### src/rtl/en_dff_checker_sat_counter.sv
// Saturating up-counter: holds at all-ones, clear wins over increment.
module sat_counter #(
  parameter int W = 8
) (
  input  logic         clk,
  input  logic         rst,
  input  logic         clr,
  input  logic         inc,
  output logic [W-1:0] count
);

  logic [W-1:0] count_q;
  logic [W-1:0] count_d;

  always_comb begin
    count_d = count_q;
    if (clr) begin
      count_d = '0;
    end else if (inc && (count_q != '1)) begin
      count_d = count_q + 1'b1;
    end
  end

  always_ff @(posedge clk) begin
    if (rst) begin
      count_q <= '0;
    end else begin
      count_q <= count_d;
    end
  end

  assign count = count_q;

endmodule

### config.mk
export PLATFORM = ihp-sg13g2
export DESIGN_NAME = sat_counter
export DESIGN_NICKNAME = d
export VERILOG_FILES = /design/src/rtl/en_dff_checker_sat_counter.sv
export SDC_FILE = /design/constraint.sdc
export NUM_CORES = 1
export LEC_CHECK = 0
export ABC_AREA = 1
export BUFFER_PORTS_ARGS = -buffer_cell sg13g2_buf_1
export CORE_AREA = 22 22 85 88
export CTS_BUF_LIST = sg13g2_buf_8
export DETAILED_ROUTE_END_ITERATION = 8
export DIE_AREA = 0 0 107 110
export SLEW_MARGIN = 20
export SYNTH_ARGS = -nofsm -noshare
export SYNTH_HDL_FRONTEND = slang
export SYNTH_SLANG_ARGS = --single-unit
### constraint.sdc
create_clock -name clk -period 1.3 [get_ports clk]
set_clock_uncertainty 0.15 [all_clocks]
set_input_delay 0.065 -clock clk [delete_from_list [all_inputs] [get_ports clk]]
set_output_delay 0.065 -clock clk [all_outputs]
set_load 0.01 [all_outputs]
==> summary.md, run 1 <==
| Metric | Value |
|---|---|
| Outcome | finished clean |
| # H-tree levels | 1 |
| N_taps | 0 |
| Top cells by count, synth | nand2_1, dfrbpq_1, inv_1 |
| Chip Height | between 100 and 150 um |
| WP data arrival | 1.00 ns |
| Final worst-path cycle share | between 80 and 90% |
| Via count | roughly 390 |
| Core ar. | approximately 4000 um^2 |
| Total track usage | 2.09% |
| Metal3 wire len | around 750 um |
| HP Class | in2reg |
| DR WL Metal4 | 23 um |
| Tightest Pin Transition | 0.148 ns |
| Post_cts resized | 0 |
| Number of DRC markers in iteration 0 | 35 |
| Antenna viol nets, final | 0 |
| Die area | between 10000 and 15000 um^2 |
| Post-synth top area share | about half |
| Synth Area per Inst | approximately 14 um^2 |
| Area leader, netlist | dfrbpq_1 |
| Wirelength per Cell | 19.3 um |
| DRC errors left | 0 |
| Post-synthesis sequential area ratio | between 40 and 50% |
| Ranking of synthesized cells by area | dfrbpq_1, nand2_1, a21oi_1 |
| Critical path class | reg2reg |
| Max Fclk | 872 MHz |
| Critical Path Sink Type | flip-flop |
| Number of max-cap violations | 0 |
| Max Slew Vio Count | 0 |
| Area delta synth->final | 28.5% |
| R2R setup slack | ~0.15 ns |
| Max transition margin | 94.1% |
| Grt total ovfl | 0 |
| CP Launch Type | flip-flop |
| Cell variety after synth | 14 |
| Largest net degree at the start of global routing | 8 |
| Crit-path cells | nand3_1 > nor3_1 > nand2_1 > nor2b_1 > nand2_1 > nor2_1 > nor2_1 |
| First-pass GRT wire length | between 2 and 3 mm |
| Worst-path fanout max | 5 |
| Pwr dens | around 580 nW/um^2 |
| DP HPWL | ~1.2 mm |
| Initial Util | between 10% and 20% |
| Vias per cell | approximately 5 |
| Count leader, synth | nand2_1 |
| Worst path max stage delay | roughly 0.23 ns |
| Iteration count of the initial detailed-routing pass | 3 |
| Worst VDD drop | approximately 0.0028 V |
| Final setup fails | 0 |
| Leakage Power | 190 nW |
| Root Buffer Master | buf_8 |
| Reg clk slew, reported paths | 0.02 ns |
| Nets | 84 |
| Share of cells above drive strength 1 | under 10% |
| Sink Count | 8 |
| Longest Clk Path Bufs | 2 |
| Final setup TNS | 0 ns |
| Prevailing post-synth register cell | dfrbpq_1 |
| Max reg flops | 8 |
| Min cycle time layout | 1.15 ns |
| N_diodes | 0 |
| Cell Area, Placed | just over 900 um^2 |
| Clk pwr share | a little under 40% |
| Max stage delay cell, worst path | dfrbpq_1 |
| Port bufs | 11 |
| Comb pwr share | 3.4% |
| CTS buffer count | 3 |
| #FFs+latches synth | 8 |
| Area of the mapped netlist | around 790 um^2 |
| RSZ-0062 raised after global routing | false |
| Switching pwr | about 0.077 mW |
| Top-level I/O count | 12 |
| Wire length on Metal2 | about 730 um |
| CTS tree | built |
| GPL Wtd Cong | about 0.48 |
| YS warnings | 1 |
| Final Hold Vio Count | 0 |
| Clock Latency Late Sink | around 0.12 ns |
| Routed WL | 1.50 mm |
| Internal power | between 0.5 and 0.6 mW |
| Switching fraction of total power | 13.0% |
| Die W | 107 um |
| Worst Path Required | 1.15 ns |
| Final instance area | between 1000 and 1500 um^2 |
| Number of global-route vias before repair | about 420 |
| Synthesized instance count | 55 |
| Seq pwr share | a little under three fifths |
| Rows | 17 |
| Initial antenna violation count | 0 |
| Max-fanout violation count | 0 |
==> stage by stage <==
stage | cells | hold slack (ns) | setup WS, ns | util (%) | total power, mW
after floorplan | 62 | 0.0316 | 0.196 | - | 0.352
after global placement | 74 | 0.123 | 0.172 | 22.9 | 0.359
after detailed placement | 74 | 0.125 | 0.151 | 22.9 | 0.359
after CTS | 78 | 0.00113 | 0.139 | 25.1 | 0.599
after global routing | 78 | 0.0359 | 0.0424 | 25.1 | 0.612
final | 78 | 0.00128 | 0.154 | 25.1 | 0.590
==> worst paths after layout <==
check	startpoint	to	cells after the start
hold reg to reg	count[5]	count[5]	2
hold / removal	rst	count[1]	4
setup reg to reg	count[2]	count[6]	7
setup / recovery	count[2]	count[6]	7
==> placed cells by master, fill, tap and decap left out <==
master          n
nand2_2         2
a21oi_1         7
nor3_2          1
xnor2_1         3
o21ai_1         1
dlygate4sd3_1   1
nor2b_1         1
tiehi           8
buf_1          12
inv_1           8
nand3_1         5
nor2_1          5
nor3_1          2
dfrbpq_1        8
nand2_1        10
nand4_1         1
buf_8           3
==> what timing repair did <==
| item | CTS | global route |
|---|---|---|
| setup buffers | 0 | 0 |
| hold endpoints to repair | 1 | 0 |
| hold buffers | 1 | 0 |
==> worst max-delay path, delay by kind of cell (launching register included) <==
kind	cells	cell delay, ns
and+or+nand+nor	7	0.64
DFF	1	0.23
==> power by group through the flow <==
stage	combinational, mW	clock (mW)	sequential (mW)
after floorplan	0.0105	0	0.341
after global placement	0.0179	0	0.341
after detailed placement	0.0182	0	0.341
after CTS	0.0201	0.240	0.339
after global routing	0.0237	0.250	0.339
final	0.0201	0.231	0.339
==> metal layers <==
| metal | part of all wire (%) | track usage, % | vias up |
|---|---|---|---|
| Metal3 | 50 | 3.50 | 4 |
| Metal1 | - | - | 223 |
| Metal5 | 0 | 0 | - |
| Metal2 | 49 | 5.02 | 162 |
| Metal4 | 1.5 | 0 | 0 |
==> final cells by class <==
type | instances | area (um^2)
repair buffers | 13 | 103
multi-input cells | 38 | 347
inverters | 8 | 43.5
tie cells | 8 | 58.1
fillers | 291 | 3030
flip-flops and latches | 8 | 392
clock buffers | 3 | 70.8
==> logic make-up after synthesis <==
logic type / after synthesis / synth area share, %
and+or+nand+nor: 27 / 29.2
AOI/OAI and AO/OA: 8 / 9.20
DFF: 8 / 49.7
buffers and inverters: 8 / 5.52
xor gates and xnor gates: 3 / 5.52
other: 1 / 0.920
Power figures use the tool's default switching activity.
==> run 2: changes to the inputs <==
- CTS_BUF_LIST: sg13g2_buf_8 -> sg13g2_buf_4 sg13g2_buf_8
- HOLD_SLACK_MARGIN: not set -> 0.03
- PLACE_DENSITY: not set -> 0.38
==> run 2 against run 1 <==
Net effect:
- via count stayed put
- combinational power up 10%
- first-iteration DRC count decreased by 63%
- power decreased by 15%
- routed wire length fell by 0.20%
- fmax is 2.3% lower
- critical path depth down 1
- critical path type is now in2reg
- largest cell class unchanged
==> summary.md, run 2 (same netlist as run 1, synthesis figures left out) <==
| Metric | Value |
|---|---|
| Outcome | finished clean |
| Longest Clk Path Bufs | 2 (unchanged) |
| # H-tree levels | 1 (unchanged) |
| Initial antenna violation count | 0 (unchanged) |
| HP Class | in2reg |
| Initial Util | 19.5% (unchanged) |
| Critical path class | in2reg |
| Worst slack, placed | 0.120 ns (-0.0309 ns) |
| Critical Path Sink Type | flip-flop |
| Total power | 0.501 mW (-15%) |
| Total track usage | 2.00% (-0.090 points) |
| Die W | 107 um (unchanged) |
| Commonest non-fill, non-tap cell in the layout | buf_1 |
| Max transition margin | 94.2% (+0.14 points) |
| Commonest non-fill, non-tap cells in the layout | buf_1, nand2_1, inv_1, dfrbpq_1, tiehi |
| Grt total ovfl | 0 (unchanged) |
| Vias per cell | 4.92 (-1.3%) |
| Leakage Power | 189 nW (-0.35%) |
| Nets | 85 (+1.2%) |
| Global-route Metal4 utilization | 0% (unchanged) |
| Rows | 17 (unchanged) |
| Max reg flops | 8 (unchanged) |
| Clock Latency Late Sink | 0.16 ns (+0.04 ns) |
| Final setup fails | 0 (unchanged) |
| Post_cts resized | 0 (unchanged) |
| WHS | 0.0344 ns (+0.0331 ns) |
| Placed Cells incl. Taps | 74 (unchanged) |
| CTS tree | built |
| CP Launch Type | input pin |
| Share of cells above drive strength 1 | 7.59% (-0.097 points) |
| Filler cells | 300 (+3.1%) |
| Metal3 usage | 3.76% (+0.25 points) |
| N_taps | 0 (unchanged) |
| Area delta synth->final | 27.1% |
| Top-level I/O count | 12 (unchanged) |
| GPL Wtd Cong | 0.463 (-3.8%) |
| Final Hold Vio Count | 0 (unchanged) |
| Via count | 389 (unchanged) |
| Largest net degree at the start of global routing | 8 (unchanged) |
| Final Util | 24.8% (-0.27 points) |
| Routed WL | 1.50 mm (-0.20%) |
| N_diodes | 0 (unchanged) |
| Tightest Pin Transition | 0.145 ns (-0.00344 ns) |
| Cell Area, Placed | 927 um^2 (unchanged) |
| Final worst-path cycle share | 90.2% (+2.0 points) |
| Number of DRC markers in iteration 0 | 13 (-63%) |
| Max Slew Vio Count | 0 (unchanged) |
| Post-CTS Setup Bufs | 0 (unchanged) |
| Core ar. | 4040 um^2 (unchanged) |
| Wirelength per Cell | 19.0 um (-1.5%) |
| Max-fanout violation count | 0 (unchanged) |
| CTS buffer count | 3 (unchanged) |
| Worst-path fanout max | 2 (-3) |
| GR Metal2 Demand/Resource | 4.29% (-0.74 points) |
| First-pass GRT wire length | 2.42 mm (-3.4%) |
| Root Buffer Master | buf_4 |
| Port bufs | 11 (unchanged) |
| Final Non-Filler Cells | 79 (+1.3%) |
| DP HPWL | 1.21 mm (-2.2%) |
| DRC errors left | 0 (unchanged) |
| Sink Count | 8 (unchanged) |
| Iteration count of the initial detailed-routing pass | 4 (+1) |
| Min cycle time layout | 1.17 ns (+0.0265 ns) |
| Antenna viol nets, final | 0 (unchanged) |
| Grt peak-use layer | Metal2 |
| Die area | 11800 um^2 (unchanged) |
| Worst Path Required | 1.19 ns (+0.04 ns) |
| Number of global-route vias before repair | 412 (-0.72%) |
| Worst VDD drop | 0.00461 V (+66%) |
| Max Fclk | 853 MHz (-2.3%) |
| Final setup TNS | 0 ns (unchanged) |
| WP data arrival | 1.07 ns (+0.07 ns) |
| Chip Height | 110 um (unchanged) |
| Final instance area | 1000 um^2 (-1.1%) |
| Reg clk slew, reported paths | 0.04 ns (+0.02 ns) |
| Final WS setup | 0.127 ns (-0.0265 ns) |
| Number of max-cap violations | 0 (unchanged) |
| Pwr dens | 500 nW/um^2 (-14%) |
| RSZ-0062 raised after global routing | false |
## run 2: path summary, 6_finish.rpt
check | endpoint | slack, ns | startpoint | depth (start not counted)
hold reg to reg | count[7] | 0.18 | count[7] | 2
setup / recovery | count[6] | 0.13 | clr | 6
hold / removal | count[3] | 0.03 | inc | 3
setup reg to reg | count[6] | 0.13 | count[2] | 7
## run 2: area by class of cell
class,count,area [um^2],share of cell area (%)
tie cells,8,58.1,5.79
flip-flops and latches,8,392,39.1
multi-input cells,38,347,34.5
inverters,8,43.5,4.34
repair buffers,14,120,11.9
clock buffers,3,43.5,4.34
## run 2: worst max-delay path: stages
cell and delay [ns]:
dlygate4sd3_1 0.36, buf_1 0.07, nor2_1 0.07, dlygate4sd3_1 0.40, o21ai_1 0.05, nor2_1 0.06
## run 2: power by group
part | total [mW] | switching, mW | internal [mW]
Sequential | 0.338 | 0.00193 | 0.336
Combinational | 0.0221 | 0.0132 | 0.00882
Clock | 0.142 | 0.0573 | 0.0844
## run 2: routing by layer
layer / up-vias / routed length [um]
Metal1: 225 / -
Metal2: 162 / 738
Metal3: 2 / 756
Metal4: 0 / 5
Metal5: - / 0
## run 2: repair_timing
action                     in CTS  in global routing
hold buffers                    2                  0
setup endpoints to repair       0                  0
hold endpoints to repair        2                  0
==> run 3: changes to the inputs <==
- PLACE_DENSITY: 0.38 -> not set
- PLACE_DENSITY_LB_ADDON: not set -> 0.08
==> run 3 against run 2 <==
Net effect:
- non-clock buffer count grew 1
- core utilization rose by 0.58 points
- sequential cell count stayed put
- clock power rose by 3%
- cell area grew 2.4%
==> summary.md, run 3 (same netlist as run 1, synthesis figures left out) <==
| Metric | Value |
|---|---|
| Worst VDD drop | 0.00164 V (-64%) |
| Worst slack, placed | 0.0847 ns (-0.0352 ns) |
| Hold depth | 4 (+1) |
| CP top delay family | buffers and inverters |
| Max-fanout violation count | 0 (unchanged) |
| Routed WL | 1.60 mm (+6.3%) |
| Final setup fails | 0 (unchanged) |
| Chip Height | 110 um (unchanged) |
| HP Class | in2reg |
| Critical Path Sink Type | flip-flop |
| Internal power | 0.430 mW (+0.37%) |
| Final WS setup | 0.145 ns (+0.0184 ns) |
| Leakage Power | 187 nW (-1.0%) |
| Vias per cell | 4.93 (about the same) |
| Die area | 11800 um^2 (unchanged) |
| WP depth | 6 (unchanged) |
| Number of global-route vias before repair | 454 (+10%) |
| Rows | 17 (unchanged) |
| DR WL Metal4 | 18 um (+260%) |
| Switching pwr | 0.0765 mW (+5.6%) |
| Max stage delay cell, worst path | dlygate4sd3_1 |
| Filler cells | 305 (+1.7%) |
| Clock Latency Late Sink | 0.17 ns (about the same) |
| GPL Wtd Cong | 0.477 (+2.9%) |
| Worst-path fanout max | 2 (unchanged) |
| Number of DRC markers in iteration 0 | 16 (+3) |
| First-pass GRT wire length | 2.66 mm (+10%) |
| Metal3 wire len | 769 um (+1.7%) |
| Grt total ovfl | 0 (unchanged) |
| Critical path class | in2reg |
| Sink Count | 8 (unchanged) |
| N_taps | 0 (unchanged) |
| Worst Path Required | 1.20 ns (about the same) |
| Initial antenna violation count | 0 (unchanged) |
| Initial Util | 19.5% (unchanged) |
| Commonest non-fill, non-tap cell in the layout | buf_1 |
| N_diodes | 0 (unchanged) |
| DRC errors left | 0 (unchanged) |
| Final worst-path cycle share | 88.8% (-1.4 points) |
| WP data arrival | 1.05 ns (-0.02 ns) |
| Nets | 86 (+1.2%) |
| Pwr dens | 494 nW/um^2 (-1.2%) |
| Tightest Pin Transition | 0.147 ns (+0.00231 ns) |
| Reg clk slew, reported paths | 0.04 ns (about the same) |
| Root Buffer Master | buf_4 |
| Max reg flops | 8 (unchanged) |
| RSZ-0062 raised after global routing | false |
| DP HPWL | 1.26 mm (+4.4%) |
| Clk pwr share | 28.8% (+0.5 points) |
| Max Slew Vio Count | 0 (unchanged) |
| Core ar. | 4040 um^2 (unchanged) |
| CTS tree | built |
| CP Launch Type | input pin |
| Crit-path cells | dlygate4sd3_1 > buf_1 > nor2_1 > dlygate4sd3_1 > o21ai_1 > nor2_1 |
| Worst path max stage delay | 0.39 ns (about the same) |
| Max Fclk | 866 MHz (+1.6%) |
| R2R cell count | 7 (unchanged) |
| # H-tree levels | 1 (unchanged) |
| Max transition margin | 94.1% (about the same) |
| Area of the multi-input gates | 354 um^2 (+2.1%) |
| Wirelength per Cell | 19.9 um (+5.0%) |
| Buffer and inverter count on the worst path | 3 (unchanged) |
| Commonest non-fill, non-tap cells in the layout | buf_1, nand2_1, inv_1, dfrbpq_1, tiehi |
| Register Area | 392 um^2 (unchanged) |
| Min cycle time layout | 1.15 ns (-0.0184 ns) |
| Longest Clk Path Bufs | 2 (unchanged) |
| Switching fraction of total power | 15.1% (+0.64 points) |
| Share of cells above drive strength 1 | 8.75% (+1.2 points) |
| Final setup TNS | 0 ns (unchanged) |
| Final Hold Vio Count | 0 (unchanged) |
| CTS buffer count | 3 (unchanged) |
| Comb pwr share | 4.7% (+0.3 points) |
| Total track usage | 2.18% (+0.18 points) |
| Cell Area, Placed | 927 um^2 (unchanged) |
| Antenna viol nets, final | 0 (unchanged) |
| Area delta synth->final | 30.1% |
| Number of max-cap violations | 0 (unchanged) |
| Final instance area | 1030 um^2 (+2.4%) |
| Die W | 107 um (unchanged) |
| Port bufs | 11 (unchanged) |
| Largest net degree at the start of global routing | 8 (unchanged) |
| Iteration count of the initial detailed-routing pass | 3 (-1) |
| Wire length on Metal2 | 807 um (+9.3%) |
| Outcome | finished clean |
| Seq pwr share | 66.5% (-0.8 points) |
| Top-level I/O count | 12 (unchanged) |
| Via count | 394 (+1.3%) |
run 3: cell count changes in the layout (fill, tap and decap cells not counted):
cell and delta:
nor3_2 +1, dlygate4sd3_1 +1, nor3_1 -1
run 3: repair_timing:
item,in CTS,in global routing
gates resized for setup,0,1
setup buffers,0,0
endpoints found under the hold margin,3,0
hold buffers,3,0
setup endpoints to repair,0,1
run 3: worst paths after layout:
kind	end	from	slack [ns]
min reg2reg	count[7]	count[7]	0.17
max reg2reg	count[6]	count[2]	0.15
max	count[6]	clr	0.15
min	count[7]	rst	0.04
run 3: power groups by stage:
stage | Sequential, mW | Clock [mW] | Combinational [mW]
floorplan | 0.341 | 0 | 0.0105
finish | 0.337 | 0.146 | 0.0237
CTS | 0.337 | 0.154 | 0.0243
global route | 0.337 | 0.166 | 0.0276
detailed placement | 0.341 | 0 | 0.0187
global placement | 0.341 | 0 | 0.0193
run 3: through the flow:
step	power [mW]	util [%]	instances	hold WS (ns)
global route	0.531	25.4	80	0.0810
finish	0.507	25.4	80	0.0363
global placement	0.361	22.9	74	0.134
floorplan	0.352	-	62	0.0316
detailed placement	0.360	22.9	74	0.127
CTS	0.516	25.2	80	0.0488
run 3: cell type report:
type,count,share of cell area [%]
Sequential cell,8,38.2
Multi-Input combinational cell,38,34.5
Timing Repair Buffer,15,13.3
Tie cell,8,5.65
Clock buffer,3,4.24
Inverter,8,4.24
run 3: worst min-delay path: cells and delay by family:
kind,cells,cell delay [ns]
buffers and inverters,2,0.16
AO/OA/AOI/OAI,1,0.05
AND/OR/NAND/NOR,1,0.04
run 3: layer usage:
metal	global-route usage [%]	up-vias	share of wire, %
Metal1	-	229	-
Metal2	5.31	161	51
Metal3	3.60	4	48
Metal4	0	0	1.1
Metal5	0	-	0
